## src/rtl/button_event_arbiter.sv

```systemverilog
// button_event_arbiter
//   Conditions N raw push buttons (polarity normalise, 2-FF sync, debounce,
//   short/long classification), queues one short and one long pending event
//   per button, and offers them one at a time over valid/ready using a
//   round-robin pointer that resumes after the last granted button.
// Ports
//   clk, rst       clock, asynchronous active-low reset
//   btn_in[N]      raw asynchronous button levels
//   evt_valid/evt_ready/evt_id/evt_long   event handshake
//   dropped[N]     sticky per-button overflow, cleared by clr_drop (set wins)

// Per-button conditioning and pending-event storage.
module button_event_lane #(
  parameter int DEBOUNCE_CYCLES = 65536,
  parameter int LONG_CYCLES     = 50000000,
  parameter bit ACTIVE_LOW      = 1'b1
) (
  input  logic clk,
  input  logic rst,
  input  logic btn,
  input  logic clr_long,
  input  logic clr_short,
  input  logic clr_drop,
  output logic pend_long,
  output logic pend_short,
  output logic dropped
);
  localparam int CW = $clog2(DEBOUNCE_CYCLES);
  localparam int HW = $clog2(LONG_CYCLES + 1);
  localparam logic [CW-1:0] DB_LAST   = CW'(DEBOUNCE_CYCLES - 1);
  localparam logic [HW-1:0] HOLD_MAX  = HW'(LONG_CYCLES);
  localparam logic [HW-1:0] HOLD_TRIG = HW'(LONG_CYCLES - 1);

  logic [1:0]    sync_q;
  logic          db_q;
  logic [CW-1:0] cnt_q;
  logic [HW-1:0] hold_q;
  logic          synced, flip, fall, long_hit, short_hit, drop_ev;

  assign synced    = sync_q[1];
  assign flip      = (synced != db_q) && (cnt_q == DB_LAST);
  assign fall      = flip && db_q;
  // A release landing on the same edge the hold would reach LONG is still
  // short: the button is no longer held when the threshold is crossed.
  assign long_hit  = db_q && !fall && (hold_q == HOLD_TRIG);
  assign short_hit = fall && (hold_q != HOLD_MAX);
  // A set into a bit being consumed on this edge is not an overflow.
  assign drop_ev   = (long_hit && pend_long && !clr_long) ||
                     (short_hit && pend_short && !clr_short);

  always_ff @(posedge clk or negedge rst) begin
    if (!rst) begin
      sync_q     <= '0;
      db_q       <= 1'b0;
      cnt_q      <= '0;
      hold_q     <= '0;
      pend_long  <= 1'b0;
      pend_short <= 1'b0;
      dropped    <= 1'b0;
    end else begin
      sync_q <= {sync_q[0], btn ^ ACTIVE_LOW};
      if (synced == db_q) cnt_q <= '0;
      else if (flip) begin
        db_q  <= synced;
        cnt_q <= '0;
      end else cnt_q <= cnt_q + 1'b1;
      if (!db_q) hold_q <= '0;
      else if (hold_q != HOLD_MAX) hold_q <= hold_q + 1'b1;
      pend_long  <= (pend_long && !clr_long) || long_hit;
      pend_short <= (pend_short && !clr_short) || short_hit;
      dropped    <= (dropped && !clr_drop) || drop_ev;
    end
  end
endmodule

module button_event_arbiter #(
  parameter  int N               = 4,
  parameter  int DEBOUNCE_CYCLES = 65536,
  parameter  int LONG_CYCLES     = 50000000,
  parameter  int ACTIVE_LOW      = 1,
  localparam int IDW             = (N > 1) ? $clog2(N) : 1
) (
  input  logic           clk,
  input  logic           rst,
  input  logic [N-1:0]   btn_in,
  output logic           evt_valid,
  input  logic           evt_ready,
  output logic [IDW-1:0] evt_id,
  output logic           evt_long,
  output logic [N-1:0]   dropped,
  input  logic           clr_drop
);
  localparam int IW1 = IDW + 1;

  typedef struct packed {
    logic [IDW-1:0] id;
    logic           lng;
  } evt_t;

  typedef enum logic {IDLE, OFFER} state_t;

  state_t         state_q, state_n;
  evt_t           evt_q, evt_n;
  logic [IDW-1:0] ptr_q, ptr_n, sel;
  logic [IW1-1:0] cand;
  logic           found;
  logic [N-1:0]   pend_long, pend_short, pend_any, clr_long, clr_short;

  button_event_lane #(
    .DEBOUNCE_CYCLES(DEBOUNCE_CYCLES),
    .LONG_CYCLES    (LONG_CYCLES),
    .ACTIVE_LOW     (ACTIVE_LOW != 0)
  ) u_lane [N-1:0] (
    .clk       (clk),
    .rst       (rst),
    .btn       (btn_in),
    .clr_long  (clr_long),
    .clr_short (clr_short),
    .clr_drop  (clr_drop),
    .pend_long (pend_long),
    .pend_short(pend_short),
    .dropped   (dropped)
  );

  assign pend_any = pend_long | pend_short;

  // Round-robin search: first pending button at ptr+1, ptr+2, ... (mod N).
  always_comb begin
    found = 1'b0;
    sel   = '0;
    cand  = '0;
    for (int k = 1; k <= N; k++) begin
      cand = {1'b0, ptr_q} + IW1'(k);
      if (cand >= IW1'(N)) cand = cand - IW1'(N);
      if (!found && pend_any[cand[IDW-1:0]]) begin
        found = 1'b1;
        sel   = cand[IDW-1:0];
      end
    end
  end

  always_comb begin
    state_n   = state_q;
    evt_n     = evt_q;
    ptr_n     = ptr_q;
    clr_long  = '0;
    clr_short = '0;
    case (state_q)
      IDLE: if (found) begin
        evt_n.id       = sel;
        evt_n.lng      = pend_long[sel];
        clr_long[sel]  = pend_long[sel];
        clr_short[sel] = !pend_long[sel];
        state_n        = OFFER;
      end
      OFFER: if (evt_ready) begin
        ptr_n   = evt_q.id;
        state_n = IDLE;
      end
      default: state_n = IDLE;
    endcase
  end

  always_ff @(posedge clk or negedge rst) begin
    if (!rst) begin
      state_q <= IDLE;
      evt_q   <= '0;
      ptr_q   <= '0;
    end else begin
      state_q <= state_n;
      evt_q   <= evt_n;
      ptr_q   <= ptr_n;
    end
  end

  assign evt_valid = (state_q == OFFER);
  assign evt_id    = evt_q.id;
  assign evt_long  = evt_q.lng;
endmodule
```

## config.mk

```make
export PLATFORM = asap7
export DESIGN_NAME = button_event_arbiter
export DESIGN_NICKNAME = d
export VERILOG_FILES = /design/src/rtl/button_event_arbiter.sv
export SDC_FILE = /design/constraint.sdc
export NUM_CORES = 1
export LEC_CHECK = 0
export ABC_CLOCK_PERIOD_IN_PS = 468
export BUFFER_PORTS_ARGS = -buffer_cell BUFx2_ASAP7_75t_R
export CORE_MARGIN = 1
export CORE_UTILIZATION = 50
export CORNER = TC
export CTS_CLUSTER_SIZE = 10
export DETAILED_ROUTE_END_ITERATION = 7
export GPL_TIMING_DRIVEN = 0
export PLACE_DENSITY = 0.68
export SLEW_MARGIN = 20
export SYNTH_ARGS = -nofsm -noshare
export SYNTH_HDL_FRONTEND = slang
export SYNTH_SLANG_ARGS = --single-unit
```

## constraint.sdc

```tcl
# times in ps, capacitances in fF
create_clock -name clk -period 468 [get_ports clk]
set_input_delay 70.2 -clock clk [delete_from_list [all_inputs] [get_ports clk]]
set_output_delay 70.2 -clock clk [all_outputs]
set_load 1 [all_outputs]
```

# Word-level counts from Yosys, hierarchy flattened
# Index checks and enable logic that the tools add are counted.
[op_classes]
addsub = 16
order_cmp = 10
eq_ne = 24
mux = 47
bitwise = 12
n_reduce_logical = 91
[op_table]
columns = ["op", "count"]
rows = [
  ["$mux 26", 8],
  ["$mux 16", 8],
  ["$add 26x1->26 const B", 4],
  ["$eq 26x26->1 const B", 4],
  ["$ne 26x26->1 const B", 4],
  ["$add 16x1->16 const B", 4],
  ["$eq 16x16->1 const B", 4],
  ["$logic_and 1x1->1", 52],
  ["$logic_not 1->1", 17],
  ["$logic_or 1x1->1", 16],
  ["$mux 2", 8],
  ["$mux 4", 4],
  ["$lt 2x3->1 const B", 5],
  ["$ge 3x3->1 const B", 4],
  ["$mux 1", 12],
  ["$reduce_and 2->1", 6],
  ["$bmux 1 s2", 5],
  ["$not 1->1", 9],
  ["$and 4x4->4", 2],
  ["$ne 2x2->1 const B", 4],
  ["$sub 2x1->2 const B", 4],
  ["$add 2x2->3 const B", 2],
  ["$eq 1x1->1", 4],
  ["$ne 1x1->1", 4],
  ["other kinds (6)", 6],
]
[word_totals]
register_bits = 198
word_cells = 232

# Logic depth before layout (Yosys ltp)
# Gate-level depths: netlist (run 1).
[depth]
depth_word = 26
mapped_depth = 7
mapped_depth_nobuf = 6

# Modules after synthesis
# From an unflattened synthesis (run 1), not the netlist that was laid out.
[unflattened]
cells_unflattened = 922
area_unflattened_um2 = 144.357
[by_module_without_submodules]
columns = ["module", "instances", "cells_per_inst", "area_per_inst_um2"]
rows = [
  ["button_event_lane (u_lane[1] ...)", 3, 216, 34.278],
  ["button_event_lane (u_lane[0])", 1, 213, 34.059],
  ["button_event_arbiter", 1, 61, 7.465],
]

# Least setup slack after synthesis (run 1)
# OpenSTA, ideal clock, no wires.
[synth_timing]
kind = "register -> register"
start = "reg u_lane[3].hold_q[0]"
end = "reg u_lane[3].hold_q[23]"
setup_time_ps = 20.1
t_arrival_ps = 347.9
setup_slack_ps = 100.0
path_stages_with_launch = 7
n_path_buf = 0
path_cell_list = "DFFASRHQNx1 OR5x1 OR5x1 OR3x1 OR5x1 NAND2x1 OA211x2"
[synth_between]
elab_chain_len = 3
word_cells_on_any_way = 5
classes_between = "add/sub (1); eq/ne (2); mux (2)"
[synth_rtl]
columns = ["element", "line", "rtl"]
rows = [
  ["start: declaration", "37", "logic [HW-1:0] hold_q;"],
  ["start signal: assignment", "68", "else if (hold_q != HOLD_MAX) hold_q <= hold_q + 1'b1;"],
  ["$add 26x1->26", "68", ""],
  ["$mux 26", "68", ""],
  ["$mux 26", "67", "if (!db_q) hold_q <= '0;"],
]
# Several ways; a longest one is shown, not always the timed one. The select of a mux whose other input is x is not followed.
# A chain may end at the register's enable or synchronous reset.

# Final worst setup path (run 1)
# Same ends and word-level chain as after synthesis.

==> run_results.csv, run 1 <==
group,metric,value,unit
status,outcome,"completed",
synthesis,ys.flop_type,"DFFASRHQNx1",
timing,finalSetupViolations,0,
die,num_rows,61,
placement,place.gp.congestion,0.527,
detailed_routing,dr.pass1.iters,4,
synthesis,ys_ff_latch,198,
clock_network,clockBufferDepth,2,
global_routing,grt_pass1_wl,3580,microns
timing,worst_pin_slew,102,ps
global_routing,grt_overflow,0,
timing,finalHoldViolations,0,
timing,tns,0,ps
final_layout,fin_nets,1118,
detailed_routing,route.m4.wl,103,microns
die,start_util,50.8,%
clock_network,cts.sinks,198,
die,die-width,18.7,microns
synthesis,async_flop_share,100,%
power_and_ir_drop,power.density,4390,nW/um^2
synthesis,synthAdderAreaFrac,0,%
clock_network,numCtsBuffers,17,
power_and_ir_drop,ir_drop,0.00206,V
detailed_routing,wl_m2,857,microns
timing,slew-limit-headroom,68.0,%
final_layout,syn2layout_area_growth,15.0,%
detailed_routing,drc,0,
final_layout,finalNonFillerCells,1245,
clock_network,cts_tree,"done",
detailed_routing,drtAntennaViolNets,0,
placement,hpwlAfterDp,1450,microns
die,fp.coreArea,273,sq um
synthesis,yosysTopAreaCell,"DFFASRHQNx1",
detailed_routing,wl_per_cell,1.68,microns
power_and_ir_drop,total_power,700,uW
critical_path,crit_top_cell,"OR5x1",
critical_path,endpoint_kind,"register",
critical_path,worstPathRequired,535,ps
die,pin_count,16,
timing,period_share,83.8,%
global_routing,grt_max_degree,86,
placement,placed_cells,1204,
synthesis,synth-xor-area-share,5.46,%
detailed_routing,routed_wl,2090,microns
timing,grt_setup_unrepaired,"no",
synthesis,yosys.area_share.simple,30.3,%
clock_network,root_buffer,"BUFx4",
synthesis,synth_commonest_cells,"DFFASRHQNx1 (198), AND3x1 (122), NAND2x1 (90)",
synthesis,synth_comb_area_leader,"simple AND/OR/NAND/NOR gates",
detailed_routing,route.m3.wl,1100,microns
timing,finalCriticalPeriod,392,ps
synthesis,synth_most_common_cell,"DFFASRHQNx1",
timing,finalClockSkew,6.67,ps
timing,fmax,2.55,GHz
critical_path,startpoint_type,"register",
detailed_routing,vias_per_cell,6.90,
synthesis,yosys_warnings,1,
synthesis,ys_seq_area_share,54.1,%
critical_path,cp_top_family,"simple AND/OR/NAND/NOR gates",
synthesis,synth_top_area_share,54.1,%
critical_path,cp.arrival,459,ps
critical_path,cp_max_fo,7,
placement,port_buffers,15,
synthesis,netlist_instances,868,
die,die_h,18.7,microns
critical_path,critPathBufInv,0,
flow_run,drv_cap,0,
clock_network,clk_pin_slew,18,ps
critical_path,crit_slowest_cell,"DFFASRHQNx1",
detailed_routing,first_iter_violations,268,
final_layout,num_antenna_cells,0,
synthesis,netlist-cell-type-count,31,
die,dieArea,348,sq um
timing,hold_slack,6.05,ps
synthesis,synth_compound_area_share,7.29,%
clock_network,clk_latency,88,ps
detailed_routing,num_vias,8596,
synthesis,synth.area.top_cells,"DFFASRHQNx1 (54%), AND3x1 (7.7%), NAND2x1 (5.7%), OR3x1 (4.4%), XOR2x2 (3.9%)",
critical_path,crit_path_cell_trace,"OR5x1, OR5x1, OR3x1, OR5x1, NAND2x1, OA211x2",
synthesis,synth_area,139,sq um
final_layout,final_util,58.4,%
global_routing,grt_pass1_vias,7926,
critical_path,cp_slowest_stage_delay,80,ps
final_layout,final_layout_size_suffix_gt1_share,20.7,%
power_and_ir_drop,p_leak,108,nW
synthesis,syn_area_per_cell,0.160,sq um
worst_hold_path,hold_class,"primary input to register",
global_routing,grt_usage,7.67,%
final_layout,fillers,1474,
timing,slew_violations,0,
critical_path,crit_type,"register to register",
clock_network,cts-htree-levels,4,
==> kinds of logic (layout without fill, tap and decap cells) <==
logic type,Yosys count,after routing
other,1,198
DFF,198,198
buffers and inverters,73,131
xor gates and xnor gates,47,47
and+or+nand+nor,462,462
AOI/OAI and AO/OA,87,87
==> area by class of cell <==
type,instances,area [sq um],share of cell area (%)
Sequential cell,198,75.1,47.1
Multi-Input combinational cell,596,59.6,37.4
Clock inverter,13,2.23,1.40
Tie cell,198,8.66,5.43
Clock buffer,19,3.65,2.29
Timing Repair Buffer,26,2.73,1.71
Inverter,50,2.19,1.37
Buffer,23,1.71,1.07
Tap cell,122,3.56,2.23
==> registers in the layout (all words and copies together) (netlist names) <==
signal             count
evt_id                 2
u_lane.sync_q          8
ptr_q                  2
u_lane.dropped         4
evt_valid              1
u_lane.hold_q        104
u_lane.pend_short      4
u_lane.pend_long       4
u_lane.cnt_q          64
u_lane.db_q            4
evt_long               1
==> worst paths after layout <==
kind	from	end	slack, ps	depth (start not counted)
min in group asynchronous	rst	u_lane[3].hold_q[18]$_DFFE_PN0P_	18	3
setup / recovery	u_lane[3].hold_q[0]$_DFFE_PN0P_	u_lane[3].hold_q[23]$_DFFE_PN0P_	76	6
hold / removal	btn_in[1]	u_lane[1].sync_q[0]$_DFF_PN0_	6	3
setup reg to reg	u_lane[3].hold_q[0]$_DFFE_PN0P_	u_lane[3].hold_q[23]$_DFFE_PN0P_	76	6
hold reg to reg	u_lane[1].sync_q[0]$_DFF_PN0_	u_lane[1].sync_q[1]$_DFF_PN0_	44	1
max in group asynchronous	rst	u_lane[2].cnt_q[15]$_DFF_PN0_	346	4
==> power by group <==
group          internal [mW]  switching, mW  leakage [nW]  total (mW)
combinational         0.0102         0.0266          73.0      0.0369
clock                  0.178          0.199          7.14       0.377
sequential             0.282        0.00400          28.3       0.286
==> through the flow <==
stage          worst slack [ps]  instance area, sq um
6_report                   75.6                   159
5_1_grt                    63.9                   159
4_1_cts                    74.9                   159
3_5_place_dp               79.1                   153
3_3_place_gp               36.4                   152
2_1_floorplan               100                   147
==> layout by cell type (no fill, tap or decap), types with 13 or more instances in the layout <==
master,instances
DFFASRHQNx1,198
TIEHIx1,198
AND3x1,122
NAND2x1,90
OR3x1,70
INVx1,50
AND2x2,48
BUFx2,45
OAI21x1,44
OR2x2,41
XOR2x2,34
OR4x1,25
OR5x1,20
NOR2x1,19
AND4x1,17
BUFx10,17
AOI21x1,13
==> tightest hold or removal path, stage by stage <==
cell,delay (ps)
BUFx2,13
BUFx2,16
INVx1,7
==> per-layer routing <==
metal | vias up | GRT usage [%]
M6 | 0 | 0
M5 | 2 | 1.77
M3 | 261 | 15.8
M2 | 5016 | 18.4
M1 | 3288 | -
M7 | - | 0
M4 | 29 | 1.65
==> timing repair <==
item                                   CTS  global route
endpoints found under the hold margin   49             6
setup buffers                            0             0
hold buffers                             6             3
gates resized for setup                  0             0
Note: power is estimated with default switching activity, not from simulation.
==> inputs of run 2 (changes only) <==
Settings changed: ABC_CLOCK_PERIOD_IN_PS 468 to 330, PLACE_DENSITY 0.68 to 0.71.
Clock period 468 ps to 330 ps, I/O delays scaled along.
==> run_results.csv, run 2 (synthesis gave the netlist of run 1 again) <==
group,metric,value,unit
worst_hold_path,hold_class,"primary input to asynchronous set/reset pin",
clock_network,clockBufferDepth,2,
power_and_ir_drop,p_sw_share,32.2,%
global_routing,grt_pass1_wl,3620,microns
placement,hpwlAfterDp,1440,microns
final_layout,largest_reg_flops,104,
detailed_routing,vias_per_cell,6.78,
timing,slew_violations,0,
power_and_ir_drop,ir_drop,0.00353,V
detailed_routing,wl_m2,878,microns
timing,finalClockSkew,7.09,ps
detailed_routing,wl_per_cell,1.63,microns
critical_path,startpoint_type,"register",
status,outcome,"finished, violations left",
detailed_routing,route.m3.wl,1130,microns
critical_path,crit_path_cell_trace,"OR5x1, OR5x1, OR4x1, OR4x1, XNOR2x1, AND2x4",
timing,finalSetupViolations,12,
die,pin_count,16,
critical_path,crit_slowest_cell,"DFFASRHQNx1",
status,failed_checks,"setup timing",
timing,grt_setup_unrepaired,"yes",
global_routing,grt_max_degree,59,
critical_path,r2r-start,"u_lane[0].hold_q[0]$_DFFE_PN0P_",
critical_path,startpoint,"u_lane[0].hold_q[0]$_DFFE_PN0P_",
clock_network,cts_tree,"done",
critical_path,path_depth,6,
power_and_ir_drop,power.density,5880,nW/um^2
critical_path,cp_max_fo,5,
final_layout,final_layout_size_suffix_gt1_share,26.6,%
die,die_h,18.7,microns
global_routing,grt_pass1_vias,8094,
power_and_ir_drop,total_power,979,uW
power_and_ir_drop,power_switching,315,uW
power_and_ir_drop,p_leak,125,nW
power_and_ir_drop,p_int,664,uW
detailed_routing,dr.pass1.iters,2,
final_layout,fin_nets,1199,
timing,period_share,104,%
power_and_ir_drop,p_comb_share,6.2,%
die,num_rows,61,
detailed_routing,num_vias,8996,
final_layout,num_antenna_cells,0,
critical_path,crit_type,"register to register",
global_routing,grt_usage,7.71,%
placement,place.gp.congestion,0.533,
die,dieArea,348,sq um
timing,slew-limit-headroom,45.9,%
flow_run,drv_cap,0,
clock_network,cts.sinks,198,
timing,setup_ws,-14.8,ps
die,start_util,50.8,%
placement,port_buffers,15,
die,fp.coreArea,273,sq um
critical_path,cp_top_family,"simple AND/OR/NAND/NOR gates",
clock_network,cts-htree-levels,4,
detailed_routing,routed_wl,2160,microns
final_layout,final_cell_mix,"DFFASRHQNx1 (198), TIEHIx1 (198), AND3x1 (122)",
detailed_routing,route.m4.wl,116,microns
detailed_routing,drtAntennaViolNets,0,
final_layout,top_regs,"u_lane.hold_q x104, u_lane.cnt_q x64, u_lane.sync_q x8",
final_layout,syn2layout_area_growth,20.2,%
timing,finalCriticalPeriod,345,ps
clock_network,clk_pin_slew,20,ps
die,die-width,18.7,microns
final_layout,final_util,61.0,%
final_layout,fillers,1444,
detailed_routing,drc,0,
critical_path,endpoint_kind,"register",
clock_network,root_buffer,"BUFx4",
critical_path,worstPathRequired,397,ps
power_and_ir_drop,share_seq_of_total_power,41.2,%
critical_path,cp.arrival,412,ps
clock_network,numCtsBuffers,17,
critical_path,critPathBufInv,0,
timing,finalHoldViolations,0,
final_layout,regMostFlops,"u_lane.hold_q",
timing,worst_pin_slew,173,ps
timing,fmax,2.90,GHz
critical_path,cp_slowest_stage_delay,65,ps
power_and_ir_drop,clock_power_share,52.5,%
global_routing,grt_overflow,0,
clock_network,clk_latency,87,ps
critical_path,ff2ff_path_depth,6,
detailed_routing,first_iter_violations,274,
==> run 2: cell types whose count changed in the layout (fill, tap and decap cells not counted), moves of 2 or more <==
cell          change
OR4x1             -2
BUFx2             +9
BUFx6f            +2
BUFx3            +72
OR3x2             +5
OR4x2             +2
OR3x1             -5
CKINVDCx6p67      -2
==> run 2: area by class of cell <==
cell class                 instances  area [sq um]  share of cell area, %
clock inverter                    11          1.75                   1.05
timing repair buffer             109          10.3                   6.20
clock buffer                      21          3.66                   2.20
sequential                       198          75.1                   45.1
buffer                            21          1.56                  0.936
tie                              198          8.66                   5.20
inverter                          50          2.19                   1.31
tap                              122          3.56                   2.14
multi-input combinational        596          59.8                   35.9
==> run 2: per-stage QoR <==
step	TNS (ps)	area, sq um	instances	hold WS, ps	worst slack [ps]
2_1_floorplan	-515	147	1065	28.3	-34.1
3_3_place_gp	-15280	152	1202	47.3	-80.6
3_5_place_dp	-1189	153	1205	47.3	-56.9
4_1_cts	-185	164	1298	7.81	-25.6
5_1_grt	-196	167	1326	6.78	-23.0
6_report	-81.2	167	1326	10.9	-14.8
==> run 2: power groups by stage <==
stage,combinational (mW),sequential (mW),clock (mW)
after CTS,0.0592,0.404,0.523
after global placement,0.0461,0.417,0
after floorplan,0.0297,0.416,0
after detailed placement,0.0517,0.417,0
after global routing,0.0657,0.404,0.543
final,0.0612,0.404,0.514
==> run 2: worst paths after layout <==
kind / slack, ps / end
setup / recovery: -15 / u_lane[0].hold_q[25]$_DFFE_PN0P_
hold / removal: 11 / u_lane[0].cnt_q[4]$_DFF_PN0_
setup reg to reg: -15 / u_lane[0].hold_q[25]$_DFFE_PN0P_
hold reg to reg: 44 / u_lane[0].sync_q[1]$_DFF_PN0_
max in group asynchronous: 232 / u_lane[2].cnt_q[2]$_DFF_PN0_
min in group clk: 12 / evt_valid$_DFF_PN0_
==> run 2: metal layers <==
metal | up-vias | global-route usage [%] | share of wire [%]
M1 | 3451 | - | -
M2 | 5181 | 18.9 | 41
M3 | 331 | 15.8 | 52
M4 | 33 | 1.55 | 5.4
M5 | 0 | 1.69 | 1.4
M6 | 0 | 0 | 0
M7 | - | 0 | 0
==> run 2: worst min-delay path, cell delays in order <==
cell and delay, ps:
BUFx2 13, BUFx2 16, BUFx8 21, BUFx24 26
==> run 2: what timing repair did <==
item,CTS,global route
resized for setup,9,2
hold endpoints to repair,45,0
hold buffers,17,0
endpoints found under the setup margin,48,37
pin swaps,28,18
setup buffers,44,30
==> inputs of run 3 (changes only) <==
Settings changed: ABC_CLOCK_PERIOD_IN_PS 330 to 402, CELL_PAD_IN_SITES_DETAIL_PLACEMENT from default to 1, CELL_PAD_IN_SITES_GLOBAL_PLACEMENT from default to 2, CORE_UTILIZATION 50 to 49, PLACE_DENSITY 0.71 to default, PLACE_DENSITY_LB_ADDON from default to 0.1.
Clock period 330 ps to 402 ps, I/O delays scaled along.
==> run_results.csv, run 3 (synthesis gave the netlist of run 1 again) <==
group,metric,value,unit
clock_network,root_buffer,"BUFx4",
die,num_rows,62,
flow_run,drv_cap,0,
timing,grt_setup_unrepaired,"no",
global_routing,grt_overflow,0,
final_layout,final_cell_mix,"DFFASRHQNx1 (198), TIEHIx1 (198), AND3x1 (122)",
final_layout,num_antenna_cells,0,
global_routing,grt_usage,8.06,%
final_layout,syn2layout_area_growth,15.5,%
global_routing,grt_max_degree,85,
timing,finalCriticalPeriod,391,ps
final_layout,final_design_area_no_fill,160,sq um
critical_path,crit_path_cell_trace,"OR5x1, OR5x1, OR3x2, OR5x1, NAND2x1, OA211x2",
critical_path,endpoint_kind,"register",
die,fp.coreArea,281,sq um
power_and_ir_drop,total_power,823,uW
die,die_h,18.8,microns
critical_path,crit_slowest_cell,"DFFASRHQNx1",
clock_network,cts-htree-levels,4,
critical_path,cp_max_fo,7,
critical_path,cp_slowest_stage_delay,79,ps
timing,finalClockSkew,6.75,ps
die,die-width,18.8,microns
status,outcome,"completed",
placement,port_buffers,15,
critical_path,startpoint_type,"register",
clock_network,clk_pin_slew,22,ps
global_routing,grt_pass1_wl,3890,microns
die,dieArea,354,sq um
placement,placed_area,153,sq um
final_layout,fin_nets,1120,
timing,slew-limit-headroom,42.9,%
final_layout,regMostFlops,"u_lane.hold_q",
global_routing,grt_pass1_vias,8339,
critical_path,crit_type,"register to register",
critical_path,crit_top_cell,"OR5x1",
clock_network,clockBufferDepth,2,
detailed_routing,dr.max_layer_used,"M5",
timing,period_share,97.1,%
detailed_routing,wl_per_cell,1.81,microns
power_and_ir_drop,ir_drop,0.00225,V
placement,hpwlAfterDp,1570,microns
final_layout,final_layout_size_suffix_gt1_share,20.9,%
clock_network,numCtsBuffers,17,
power_and_ir_drop,power.density,5140,nW/um^2
detailed_routing,drc,0,
detailed_routing,wl_m2,927,microns
clock_network,cts_tree,"done",
worst_hold_path,hold_class,"primary input to register",
timing,worst_pin_slew,183,ps
timing,fmax,2.56,GHz
detailed_routing,num_vias,8619,
placement,place.gp.congestion,0.533,
detailed_routing,vias_per_cell,6.90,
critical_path,cp.arrival,458,ps
timing,finalHoldViolations,0,
detailed_routing,route.m3.wl,1190,microns
final_layout,top_regs,"u_lane.hold_q x104, u_lane.cnt_q x64, u_lane.sync_q x8",
final_layout,largest_reg_flops,104,
timing,finalSetupViolations,0,
die,pin_count,16,
timing,slew_violations,0,
detailed_routing,dr.pass1.iters,4,
final_layout,fillers,1878,
detailed_routing,route.m4.wl,111,microns
clock_network,clk_latency,88,ps
critical_path,worstPathRequired,470,ps
detailed_routing,routed_wl,2260,microns
clock_network,cts.sinks,198,
detailed_routing,drtAntennaViolNets,0,
power_and_ir_drop,p_leak,109,nW
detailed_routing,first_iter_violations,199,
die,start_util,49.3,%
[run 3: cell types whose count changed in the layout (fill, tap and decap cells not counted), sizes merged]
cell,before,now
BUF,151,71
CKINVDC,3,6
INV,58,56
[run 3: final timing paths]
kind                                            startpoint                          endpoint  slack [ps]  depth (start not counted)
max                        u_lane[3].hold_q[0]$_DFFE_PN0P_  u_lane[3].hold_q[23]$_DFFE_PN0P_          11                          6
min                                              btn_in[3]     u_lane[3].sync_q[0]$_DFF_PN0_           6                          4
max reg2reg                u_lane[3].hold_q[0]$_DFFE_PN0P_  u_lane[3].hold_q[23]$_DFFE_PN0P_          11                          6
min in group asynchronous                              rst      u_lane[0].cnt_q[3]$_DFF_PN0_          11                          3
min reg2reg                  u_lane[1].sync_q[0]$_DFF_PN0_     u_lane[1].sync_q[1]$_DFF_PN0_          47                          1
max in group asynchronous                              rst  u_lane[1].hold_q[11]$_DFFE_PN0P_         307                          3
[run 3: stage by stage]
step | instances | worst slack (ps) | hold slack [ps] | TNS [ps] | utilization, %
after floorplan | 1065 | 34.0 | 39.1 | 0 | -
after global placement | 1204 | -23.3 | 47.1 | -2438 | 54.1
after detailed placement | 1206 | 10.3 | 47.5 | 0 | 54.4
after CTS | 1248 | 5.81 | 1.32 | 0 | 56.9
after global routing | 1249 | 1.76 | 1.39 | 0 | 57.0
final | 1249 | 11.5 | 6.15 | 0 | 57.0
[run 3: report_power, final]
| part | switching, mW | internal [mW] | total, mW |
|---|---|---|---|
| combinational | 0.0314 | 0.0120 | 0.0434 |
| sequential | 0.00467 | 0.328 | 0.333 |
| clock | 0.233 | 0.214 | 0.447 |
[run 3: layout make-up]
type	count	area, sq um	area share, %
Tap cell	124	3.62	2.26
Inverter	50	2.19	1.37
Timing Repair Buffer	28	2.89	1.80
Clock inverter	12	2.54	1.58
Sequential cell	198	75.1	46.9
Multi-Input combinational cell	596	59.7	37.3
Clock buffer	20	3.82	2.39
Buffer	23	1.71	1.07
Tie cell	198	8.66	5.41
[run 3: timing repair]
item / CTS / global route
hold endpoints to repair: 46 / 0
setup buffers: 0 / 1
endpoints found under the setup margin: 0 / 2
hold buffers: 10 / 0
gates resized for setup: 0 / 1
[run 3: critical path, delay by kind of cell (launching register included)]
| family | cells | cell delay (ps) |
|---|---|---|
| AOI/OAI and AO/OA | 1 | 27 |
| DFF | 1 | 79 |
| and+or+nand+nor | 5 | 264 |
[run 3: routing by layer]
layer,track usage (%),up-vias
M1,-,3291
M3,16.8,275
M7,0,-
M2,19.2,5022
M4,1.46,31
M6,0,0
M5,1.94,0
